[config.mk]
export PLATFORM = ihp-sg13g2
export DESIGN_NAME = rs_issue_queue_flat
export DESIGN_NICKNAME = d
export VERILOG_FILES = /design/src/rtl/rs_issue_queue_if.sv /design/src/rtl/rs_issue_queue.sv /design/src/flat_wrapper.sv
export SDC_FILE = /design/constraint.sdc
export NUM_CORES = 2
export LEC_CHECK = 0
export BUFFER_PORTS_ARGS = -buffer_cell sg13g2_buf_2
export CORE_MARGIN = 20
export CORE_UTILIZATION = 38
export CTS_CLUSTER_SIZE = 4
export DETAILED_ROUTE_END_ITERATION = 10
export PLACE_DENSITY_LB_ADDON = 0.05
export SYNTH_ARGS = -nofsm -noshare
export SYNTH_HDL_FRONTEND = slang
export SYNTH_SLANG_ARGS = --single-unit
[constraint.sdc]
create_clock -name in_clk -period 2.99 [get_ports in_clk]
set_clock_uncertainty 0.1 [all_clocks]
set_input_delay 0 -clock in_clk [delete_from_list [all_inputs] [get_ports in_clk]]
set_output_delay 0 -clock in_clk [all_outputs]
set_load 0.1 [all_outputs]
[src/rtl/rs_issue_queue_if.sv]
// rtl/rs_issue_queue_if.sv - shared widths/types and the RS<->FU issue/wakeup interface
//
// rs_pkg          : fu_op_t, nzcv_t, cond_t and the operand/ROB widths.
// rs_issue_queue_if:
//   in_fu_done / in_fu_dst_rob_index / in_fu_value  FU completion broadcast (wakeup)
//   in_alu_ready / in_ls_ready                      FU can accept ALU / LS op
//   out_alu_*                                       ALU issue bundle (start pulse + operands)
//   out_ls_*                                        LS issue bundle (start pulse + operands)
//   modport master : reservation station (initiator)
//   modport slave  : functional-unit block

`ifndef GPR_SIZE
`define GPR_SIZE 32
`endif
`ifndef ROB_IDX_SIZE
`define ROB_IDX_SIZE 4
`endif

package rs_pkg;
    localparam int GPR_W = `GPR_SIZE;
    localparam int ROB_W = `ROB_IDX_SIZE;

    typedef enum logic [3:0] {
        FU_PLUS  = 4'd0,
        FU_MINUS = 4'd1,
        FU_AND   = 4'd2,
        FU_ORR   = 4'd3,
        FU_CSEL  = 4'd4,
        FU_LDR   = 4'd5,
        FU_STR   = 4'd6
    } fu_op_t;

    typedef logic [3:0] nzcv_t;
    typedef logic [3:0] cond_t;
endpackage

interface rs_issue_queue_if;
    import rs_pkg::*;

    logic                 in_fu_done;
    logic [ROB_W-1:0]     in_fu_dst_rob_index;
    logic [GPR_W-1:0]     in_fu_value;

    logic                 in_alu_ready;
    logic                 in_ls_ready;

    logic                 out_alu_start;
    fu_op_t               out_alu_op;
    logic [GPR_W-1:0]     out_alu_val_a;
    logic [GPR_W-1:0]     out_alu_val_b;
    logic [ROB_W-1:0]     out_alu_dst_rob_index;
    logic                 out_alu_set_nzcv;
    nzcv_t                out_alu_nzcv;
    cond_t                out_alu_cond_codes;

    logic                 out_ls_start;
    fu_op_t               out_ls_op;
    logic [GPR_W-1:0]     out_ls_val_a;
    logic [GPR_W-1:0]     out_ls_val_b;
    logic [ROB_W-1:0]     out_ls_dst_rob_index;

    modport master (
        input  in_fu_done, in_fu_dst_rob_index, in_fu_value,
        input  in_alu_ready, in_ls_ready,
        output out_alu_start, out_alu_op, out_alu_val_a, out_alu_val_b,
        output out_alu_dst_rob_index, out_alu_set_nzcv, out_alu_nzcv, out_alu_cond_codes,
        output out_ls_start, out_ls_op, out_ls_val_a, out_ls_val_b, out_ls_dst_rob_index
    );

    modport slave (
        output in_fu_done, in_fu_dst_rob_index, in_fu_value,
        output in_alu_ready, in_ls_ready,
        input  out_alu_start, out_alu_op, out_alu_val_a, out_alu_val_b,
        input  out_alu_dst_rob_index, out_alu_set_nzcv, out_alu_nzcv, out_alu_cond_codes,
        input  out_ls_start, out_ls_op, out_ls_val_a, out_ls_val_b, out_ls_dst_rob_index
    );
endinterface

[src/rtl/rs_issue_queue.sv]
// rtl/rs_issue_queue.sv - Tomasulo reservation-station issue queue (collapsing, oldest-first)
//
// Ports:
//   in_clk, in_rst_n        clock, async active-low reset
//   in_flush                synchronous squash of all entries
//   in_disp_*               dispatch request and decoded micro-op fields
//   out_disp_full           registered queue-full flag; dispatch ignored while high
//   fu (master)             completion-bus wakeup, FU ready inputs, ALU/LS issue bundles

module rs_issue_queue
    import rs_pkg::*;
#(
    parameter int NUM_ENTRIES = 8
) (
    input  logic                 in_clk,
    input  logic                 in_rst_n,
    input  logic                 in_flush,
    input  logic                 in_disp_valid,
    input  logic                 in_disp_is_ls,
    input  fu_op_t               in_disp_op,
    input  logic [GPR_W-1:0]     in_disp_val_a,
    input  logic [GPR_W-1:0]     in_disp_val_b,
    input  logic                 in_disp_a_ready,
    input  logic                 in_disp_b_ready,
    input  logic [ROB_W-1:0]     in_disp_a_tag,
    input  logic [ROB_W-1:0]     in_disp_b_tag,
    input  logic [ROB_W-1:0]     in_disp_dst_rob_index,
    input  logic                 in_disp_set_nzcv,
    input  nzcv_t                in_disp_nzcv,
    input  cond_t                in_disp_cond,
    output logic                 out_disp_full,
    rs_issue_queue_if.master     fu
);

    localparam int CNT_W = $clog2(NUM_ENTRIES + 1);
    localparam int IDX_W = $clog2(NUM_ENTRIES);

    typedef struct packed {
        logic             is_ls;
        fu_op_t           op;
        logic [GPR_W-1:0] val_a;
        logic [GPR_W-1:0] val_b;
        logic             a_rdy;
        logic             b_rdy;
        logic [ROB_W-1:0] a_tag;
        logic [ROB_W-1:0] b_tag;
        logic [ROB_W-1:0] dst;
        logic             set_nzcv;
        nzcv_t            nzcv;
        cond_t            cond;
    } entry_t;

    // Validity is implied by position: entries [0, count-1] are live.
    entry_t            q     [NUM_ENTRIES];
    entry_t            q_nxt [NUM_ENTRIES];
    entry_t            woke  [NUM_ENTRIES];
    entry_t            disp_e;
    entry_t            sel_e;
    logic [CNT_W-1:0]  count;
    logic [CNT_W-1:0]  count_nxt;
    logic [CNT_W-1:0]  disp_pos;
    logic [IDX_W-1:0]  sel_idx;
    logic              found;
    logic              issue;
    logic              accept;

    always_comb begin
        disp_e    = '0;
        sel_idx   = '0;
        found     = 1'b0;
        issue     = 1'b0;
        accept    = 1'b0;
        disp_pos  = count;
        count_nxt = count;
        sel_e     = '0;
        for (int i = 0; i < NUM_ENTRIES; i++) begin
            woke[i]  = q[i];
            q_nxt[i] = q[i];
        end

        // Incoming op, with a same-edge completion captured as a bypass.
        disp_e.is_ls    = in_disp_is_ls;
        disp_e.op       = in_disp_op;
        disp_e.val_a    = in_disp_val_a;
        disp_e.val_b    = in_disp_val_b;
        disp_e.a_rdy    = in_disp_a_ready;
        disp_e.b_rdy    = in_disp_b_ready;
        disp_e.a_tag    = in_disp_a_tag;
        disp_e.b_tag    = in_disp_b_tag;
        disp_e.dst      = in_disp_dst_rob_index;
        disp_e.set_nzcv = in_disp_set_nzcv;
        disp_e.nzcv     = in_disp_nzcv;
        disp_e.cond     = in_disp_cond;
        if (fu.in_fu_done && !in_disp_a_ready && in_disp_a_tag == fu.in_fu_dst_rob_index) begin
            disp_e.val_a = fu.in_fu_value;
            disp_e.a_rdy = 1'b1;
        end
        if (fu.in_fu_done && !in_disp_b_ready && in_disp_b_tag == fu.in_fu_dst_rob_index) begin
            disp_e.val_b = fu.in_fu_value;
            disp_e.b_rdy = 1'b1;
        end

        // Wakeup snoop on every stored entry; dead slots are harmless.
        for (int i = 0; i < NUM_ENTRIES; i++) begin
            if (fu.in_fu_done && !q[i].a_rdy && q[i].a_tag == fu.in_fu_dst_rob_index) begin
                woke[i].val_a = fu.in_fu_value;
                woke[i].a_rdy = 1'b1;
            end
            if (fu.in_fu_done && !q[i].b_rdy && q[i].b_tag == fu.in_fu_dst_rob_index) begin
                woke[i].val_b = fu.in_fu_value;
                woke[i].b_rdy = 1'b1;
            end
        end

        // Oldest-first select on pre-edge state; one issue across both classes.
        for (int i = 0; i < NUM_ENTRIES; i++) begin
            if (!found && CNT_W'(i) < count && q[i].a_rdy && q[i].b_rdy &&
                (q[i].is_ls ? fu.in_ls_ready : fu.in_alu_ready)) begin
                found   = 1'b1;
                sel_idx = IDX_W'(i);
            end
        end
        sel_e  = q[sel_idx];
        issue  = found && !in_flush;
        accept = in_disp_valid && !out_disp_full && !in_flush;

        for (int i = 0; i < NUM_ENTRIES; i++) begin
            q_nxt[i] = woke[i];
        end
        if (issue) begin
            for (int i = 0; i < NUM_ENTRIES - 1; i++) begin
                if (IDX_W'(i) >= sel_idx) begin
                    q_nxt[i] = woke[i + 1];
                end
            end
        end

        // With a simultaneous issue the tail has moved down one slot.
        disp_pos = issue ? count - CNT_W'(1) : count;
        if (accept) begin
            q_nxt[IDX_W'(disp_pos)] = disp_e;
        end

        if (in_flush) begin
            count_nxt = '0;
        end else begin
            count_nxt = count - CNT_W'(issue) + CNT_W'(accept);
        end
    end

    always_ff @(posedge in_clk or negedge in_rst_n) begin
        if (!in_rst_n) begin
            for (int i = 0; i < NUM_ENTRIES; i++) begin
                q[i] <= '0;
            end
            count                    <= '0;
            out_disp_full            <= 1'b0;
            fu.out_alu_start         <= 1'b0;
            fu.out_alu_op            <= FU_PLUS;
            fu.out_alu_val_a         <= '0;
            fu.out_alu_val_b         <= '0;
            fu.out_alu_dst_rob_index <= '0;
            fu.out_alu_set_nzcv      <= 1'b0;
            fu.out_alu_nzcv          <= '0;
            fu.out_alu_cond_codes    <= '0;
            fu.out_ls_start          <= 1'b0;
            fu.out_ls_op             <= FU_PLUS;
            fu.out_ls_val_a          <= '0;
            fu.out_ls_val_b          <= '0;
            fu.out_ls_dst_rob_index  <= '0;
        end else begin
            for (int i = 0; i < NUM_ENTRIES; i++) begin
                q[i] <= q_nxt[i];
            end
            count            <= count_nxt;
            out_disp_full    <= (count_nxt == CNT_W'(NUM_ENTRIES));
            fu.out_alu_start <= issue && !sel_e.is_ls;
            fu.out_ls_start  <= issue && sel_e.is_ls;
            if (issue && !sel_e.is_ls) begin
                fu.out_alu_op            <= sel_e.op;
                fu.out_alu_val_a         <= sel_e.val_a;
                fu.out_alu_val_b         <= sel_e.val_b;
                fu.out_alu_dst_rob_index <= sel_e.dst;
                fu.out_alu_set_nzcv      <= sel_e.set_nzcv;
                fu.out_alu_nzcv          <= sel_e.nzcv;
                fu.out_alu_cond_codes    <= sel_e.cond;
            end
            if (issue && sel_e.is_ls) begin
                fu.out_ls_op            <= sel_e.op;
                fu.out_ls_val_a         <= sel_e.val_a;
                fu.out_ls_val_b         <= sel_e.val_b;
                fu.out_ls_dst_rob_index <= sel_e.dst;
            end
        end
    end

endmodule
[src/flat_wrapper.sv]
// flat-port wrapper written by rule: the top's interface ports become plain ports
module rs_issue_queue_flat import rs_pkg::*;
#(
    parameter int NUM_ENTRIES = 8
)
  (in_clk, in_rst_n, in_flush, in_disp_valid, in_disp_is_ls, in_disp_op, in_disp_val_a, in_disp_val_b, in_disp_a_ready, in_disp_b_ready, in_disp_a_tag, in_disp_b_tag, in_disp_dst_rob_index, in_disp_set_nzcv, in_disp_nzcv, in_disp_cond, out_disp_full, fu_in_fu_done, fu_in_fu_dst_rob_index, fu_in_fu_value, fu_in_alu_ready, fu_in_ls_ready, fu_out_alu_start, fu_out_alu_op, fu_out_alu_val_a, fu_out_alu_val_b, fu_out_alu_dst_rob_index, fu_out_alu_set_nzcv, fu_out_alu_nzcv, fu_out_alu_cond_codes, fu_out_ls_start, fu_out_ls_op, fu_out_ls_val_a, fu_out_ls_val_b, fu_out_ls_dst_rob_index);
  rs_issue_queue_if fu_i ();
  input  logic in_clk;
  input  logic in_rst_n;
  input  logic in_flush;
  input  logic in_disp_valid;
  input  logic in_disp_is_ls;
  input  fu_op_t in_disp_op;
  input  logic [GPR_W-1:0] in_disp_val_a;
  input  logic [GPR_W-1:0] in_disp_val_b;
  input  logic in_disp_a_ready;
  input  logic in_disp_b_ready;
  input  logic [ROB_W-1:0] in_disp_a_tag;
  input  logic [ROB_W-1:0] in_disp_b_tag;
  input  logic [ROB_W-1:0] in_disp_dst_rob_index;
  input  logic in_disp_set_nzcv;
  input  nzcv_t in_disp_nzcv;
  input  cond_t in_disp_cond;
  output logic out_disp_full;
  input wire logic [$bits(fu_i.in_fu_done)-1:0] fu_in_fu_done;
  input wire logic [$bits(fu_i.in_fu_dst_rob_index)-1:0] fu_in_fu_dst_rob_index;
  input wire logic [$bits(fu_i.in_fu_value)-1:0] fu_in_fu_value;
  input wire logic [$bits(fu_i.in_alu_ready)-1:0] fu_in_alu_ready;
  input wire logic [$bits(fu_i.in_ls_ready)-1:0] fu_in_ls_ready;
  output wire logic [$bits(fu_i.out_alu_start)-1:0] fu_out_alu_start;
  output wire logic [$bits(fu_i.out_alu_op)-1:0] fu_out_alu_op;
  output wire logic [$bits(fu_i.out_alu_val_a)-1:0] fu_out_alu_val_a;
  output wire logic [$bits(fu_i.out_alu_val_b)-1:0] fu_out_alu_val_b;
  output wire logic [$bits(fu_i.out_alu_dst_rob_index)-1:0] fu_out_alu_dst_rob_index;
  output wire logic [$bits(fu_i.out_alu_set_nzcv)-1:0] fu_out_alu_set_nzcv;
  output wire logic [$bits(fu_i.out_alu_nzcv)-1:0] fu_out_alu_nzcv;
  output wire logic [$bits(fu_i.out_alu_cond_codes)-1:0] fu_out_alu_cond_codes;
  output wire logic [$bits(fu_i.out_ls_start)-1:0] fu_out_ls_start;
  output wire logic [$bits(fu_i.out_ls_op)-1:0] fu_out_ls_op;
  output wire logic [$bits(fu_i.out_ls_val_a)-1:0] fu_out_ls_val_a;
  output wire logic [$bits(fu_i.out_ls_val_b)-1:0] fu_out_ls_val_b;
  output wire logic [$bits(fu_i.out_ls_dst_rob_index)-1:0] fu_out_ls_dst_rob_index;
  assign fu_i.in_fu_done = fu_in_fu_done;
  assign fu_i.in_fu_dst_rob_index = fu_in_fu_dst_rob_index;
  assign fu_i.in_fu_value = fu_in_fu_value;
  assign fu_i.in_alu_ready = fu_in_alu_ready;
  assign fu_i.in_ls_ready = fu_in_ls_ready;
  assign fu_out_alu_start = fu_i.out_alu_start;
  assign fu_out_alu_op = fu_i.out_alu_op;
  assign fu_out_alu_val_a = fu_i.out_alu_val_a;
  assign fu_out_alu_val_b = fu_i.out_alu_val_b;
  assign fu_out_alu_dst_rob_index = fu_i.out_alu_dst_rob_index;
  assign fu_out_alu_set_nzcv = fu_i.out_alu_set_nzcv;
  assign fu_out_alu_nzcv = fu_i.out_alu_nzcv;
  assign fu_out_alu_cond_codes = fu_i.out_alu_cond_codes;
  assign fu_out_ls_start = fu_i.out_ls_start;
  assign fu_out_ls_op = fu_i.out_ls_op;
  assign fu_out_ls_val_a = fu_i.out_ls_val_a;
  assign fu_out_ls_val_b = fu_i.out_ls_val_b;
  assign fu_out_ls_dst_rob_index = fu_i.out_ls_dst_rob_index;
  rs_issue_queue #(.NUM_ENTRIES(NUM_ENTRIES)) u_core (.in_clk(in_clk), .in_rst_n(in_rst_n), .in_flush(in_flush), .in_disp_valid(in_disp_valid), .in_disp_is_ls(in_disp_is_ls), .in_disp_op(in_disp_op), .in_disp_val_a(in_disp_val_a), .in_disp_val_b(in_disp_val_b), .in_disp_a_ready(in_disp_a_ready), .in_disp_b_ready(in_disp_b_ready), .in_disp_a_tag(in_disp_a_tag), .in_disp_b_tag(in_disp_b_tag), .in_disp_dst_rob_index(in_disp_dst_rob_index), .in_disp_set_nzcv(in_disp_set_nzcv), .in_disp_nzcv(in_disp_nzcv), .in_disp_cond(in_disp_cond), .out_disp_full(out_disp_full), .fu(fu_i));
endmodule
==> results.cfg <==
[run_status]
status = finished, violations left
failed_checks = max-fanout violations

[die]
die_area_um2 = 289400
pin_count = 291
nWellTaps = 0
dieHeight_um = 538.0
start_util = 0.3823
rows = 131
die_w_um = 538.0
core_um2 = 246500

[synth]
yosysWarnings = 1
yosys-top-cells-area = dfrbpq_1, a221oi_1, mux4_1
syn_nets = 5654
synthDominantCellAreaShare = 0.4659
yosys-top-cells-count = dfrbpq_1, inv_1, a221oi_1
synth-main-ff-cell = dfrbpq_1
yosysSeqAreaShare = 0.4659
syn_area_um2 = 94230
synth-seq-cells = 896
syn_area_per_cell_um2 = 17.07
synth_most_common_cell = dfrbpq_1
yosysTopAreaCell = dfrbpq_1
ys_types = 35
synthCells = 5519

[pwr]
power.density_nw_per_um2 = 566.1
ir_drop_uv = 11980
power.total_w = 0.06473
leakage_nw = 9075

[setup_path]
worstPathRequired_ps = 3210
endpoint = u_core.q[64]$_DFF_PN0_
setup.worst_path.start = u_core.count[2]$_DFF_PN0_
rrSetupSlack_ps = 130
cp_slowest_cell = dlygate4sd3_1
timing.rr.start = u_core.count[2]$_DFF_PN0_
start_kind = flip-flop
crit_type = reg -> reg
cp_cell_sequence = nand3_1 -> a221oi_1 -> or2_1 -> or4_1 -> nand3_1 -> a21o_2 -> mux2_1 -> buf_8 -> buf_1 -> a221oi_1 -> dlygate4sd3_1
critical_path.max_fanout = 8
ff2ff_path_depth = 11
endpoint_kind = flip-flop
cp_slowest_stage_delay_ps = 400
arrival_ps = 3080
timing.rr.end = u_core.q[64]$_DFF_PN0_

[final_layout]
nNetsFinal = 6740
seq_area_um2 = 43890
multi_input_area_um2 = 39780
nFillCells = 14460
fin_util = 0.4639
drive_gt1_frac = 0.1146
syn2layout_area_growth_pct = 21.34

[timing]
rsz0062_at_grt = no
timing.final.crit_share = 0.9555
setup_tns_ps = 0
final_hold_viol_count = 0
layout_min_cycle_time_ps = 2857
slew_headroom = 0.7695
setup_viol = 0
max_clock_freq_mhz = 350.0
holdWs_ps = 99.07
drv_fanout = 2
finalWorstSetupSlack_ps = 133.1
slew_viol_final = 0
worst_slew_pin_slew_ps = 578.0

[place]
place_ws_ps = 24.46
place_congestion = 0.5004
portBuffers = 290
hpwl_um = 244000

[global_routing]
grt_pass1_vias = 49030
antenna_found_initial = 6
overflow = 0
grt_start_max_net_pins = 17
grt_use_total = 0.1366
grt_pass1_wl_um = 439400

[drt]
drtIter0Drc = 3526
highest_layer = Metal5
dr.pass1.iters = 5
wl_metal4_um = 14130
wl_per_cell_um = 47.72
ant_nets = 0
wl_um = 315300
num_vias = 48470
metal3_length_um = 150200
vias_per_cell = 7.337
drcViolationCount = 0
wl_metal2_um = 150600

[cts]
ctsHtreeMaxLevel = 5
cts_sinks = 896
cts_buffers = 273
clockRootBuffer = buf_16
clkLatencyLatePin_ps = 450
cts.reportedPaths.clkPinSlew_ps = 20
cts_tree = built
clk_path_buf_depth = 4

[flow_run]
cap_viol_max_count = 0

[hold_path]
hold_depth = 4
hp-class = in -> reg
==> routing by layer <==
metal   vias up  GRT usage
Metal5        -  0.0001864
Metal2    23780     0.3122
Metal4       52   0.004881
Metal1    22880          -
Metal3     1759     0.2360
==> kinds of logic (layout without fill, tap and decap cells) <==
| kind of cell | after synthesis | count (layout) | share of synthesized area |
|---|---|---|---|
| flip-flops | 896 | 896 | 0.4659 |
| XOR/XNOR | 67 | 67 | 0.01032 |
| buffers and inverters | 1429 | 2513 | 0.1124 |
| multiplexers | 462 | 462 | 0.1241 |
| AO/OA/AOI/OAI | 1440 | 1440 | 0.1767 |
| other | 0 | 4 | 0 |
| AND/OR/NAND/NOR | 1225 | 1225 | 0.1106 |
==> layout by cell type, fill, tap and decap left out, types with 32 or more instances in the layout <==
master,count
nor2_1,403
o21ai_1,295
a22oi_1,321
buf_16,273
a221oi_1,546
inv_1,736
mux2_1,295
buf_8,32
nor3_1,309
buf_4,36
xnor2_1,39
dfrbpq_1,896
and2_1,35
nand3_1,66
nor2b_1,70
or4_1,34
dlygate4sd3_1,202
mux4_1,166
buf_2,399
nand2b_1,90
a21oi_1,263
buf_1,834
nand2_1,162
==> worst max-delay path, delay by kind of cell, from the launching register on <==
kind	cells	cell delay (ps)
compound gates	3	760
simple gates	4	740
buf+inv	3	640
flops	1	250
mux	1	220
==> metrics by stage <==
step / area [µm²] / instances
6_report: 114300 / 6607
4_1_cts: 114200 / 6597
3_5_place_dp: 98510 / 6122
2_1_floorplan: 94230 / 5519
5_1_grt: 114300 / 6605
3_3_place_gp: 98510 / 6122
==> state kept, by name, indices dropped and copies added, names as in the netlist, 32 cells and up <==
register / count
u_core.fu.out_alu_val_b: 32
u_core.q: 736
u_core.fu.out_ls_val_b: 32
u_core.fu.out_alu_val_a: 32
u_core.fu.out_ls_val_a: 32
==> worst min path at each step <==
| stage | slack [ps] | to | from |
|---|---|---|---|
| 2_1_floorplan | -3 | u_core.count[0]$_DFF_PN0_ | in_rst_n |
| 3_3_place_gp | 120 | u_core.q[47]$_DFF_PN0_ | in_disp_val_b[24] |
| 3_5_place_dp | 130 | u_core.q[47]$_DFF_PN0_ | in_disp_val_b[24] |
| 4_1_cts | 0.3 | u_core.fu.out_alu_start$_DFF_PN0_ | in_rst_n |
| 5_1_grt | 0.3 | u_core.fu.out_alu_start$_DFF_PN0_ | in_rst_n |
| 6_report | 100 | u_core.q[40]$_DFF_PN0_ | in_disp_val_b[17] |
==> report_power, final <==
part	switching (W)	internal, W
Combinational	0.0127	0.00727
Sequential	0.00250	0.0238
Clock	0.00517	0.0132
Total	0.0204	0.0443
==> layout make-up <==
class                           instances  share of cell area
Timing Repair Buffer                 1503              0.1246
Inverter                              737             0.03510
Multi-Input combinational cell       3194              0.3479
Sequential cell                       896              0.3839
Antenna cell                            4           0.0001904
Clock buffer                          273              0.1083
==> timing repair <==
| action | CTS | global route |
|---|---|---|
| setup buffers | 0 | 6 |
| pin swaps | 0 | 3 |
| cloned | 0 | 0 |
| resized for setup | 1 | 17 |
| setup endpoints to repair | 5 | 165 |
| hold endpoints to repair | 759 | 0 |
| hold buffers | 202 | 0 |
Power figures use the tool's default switching activity.
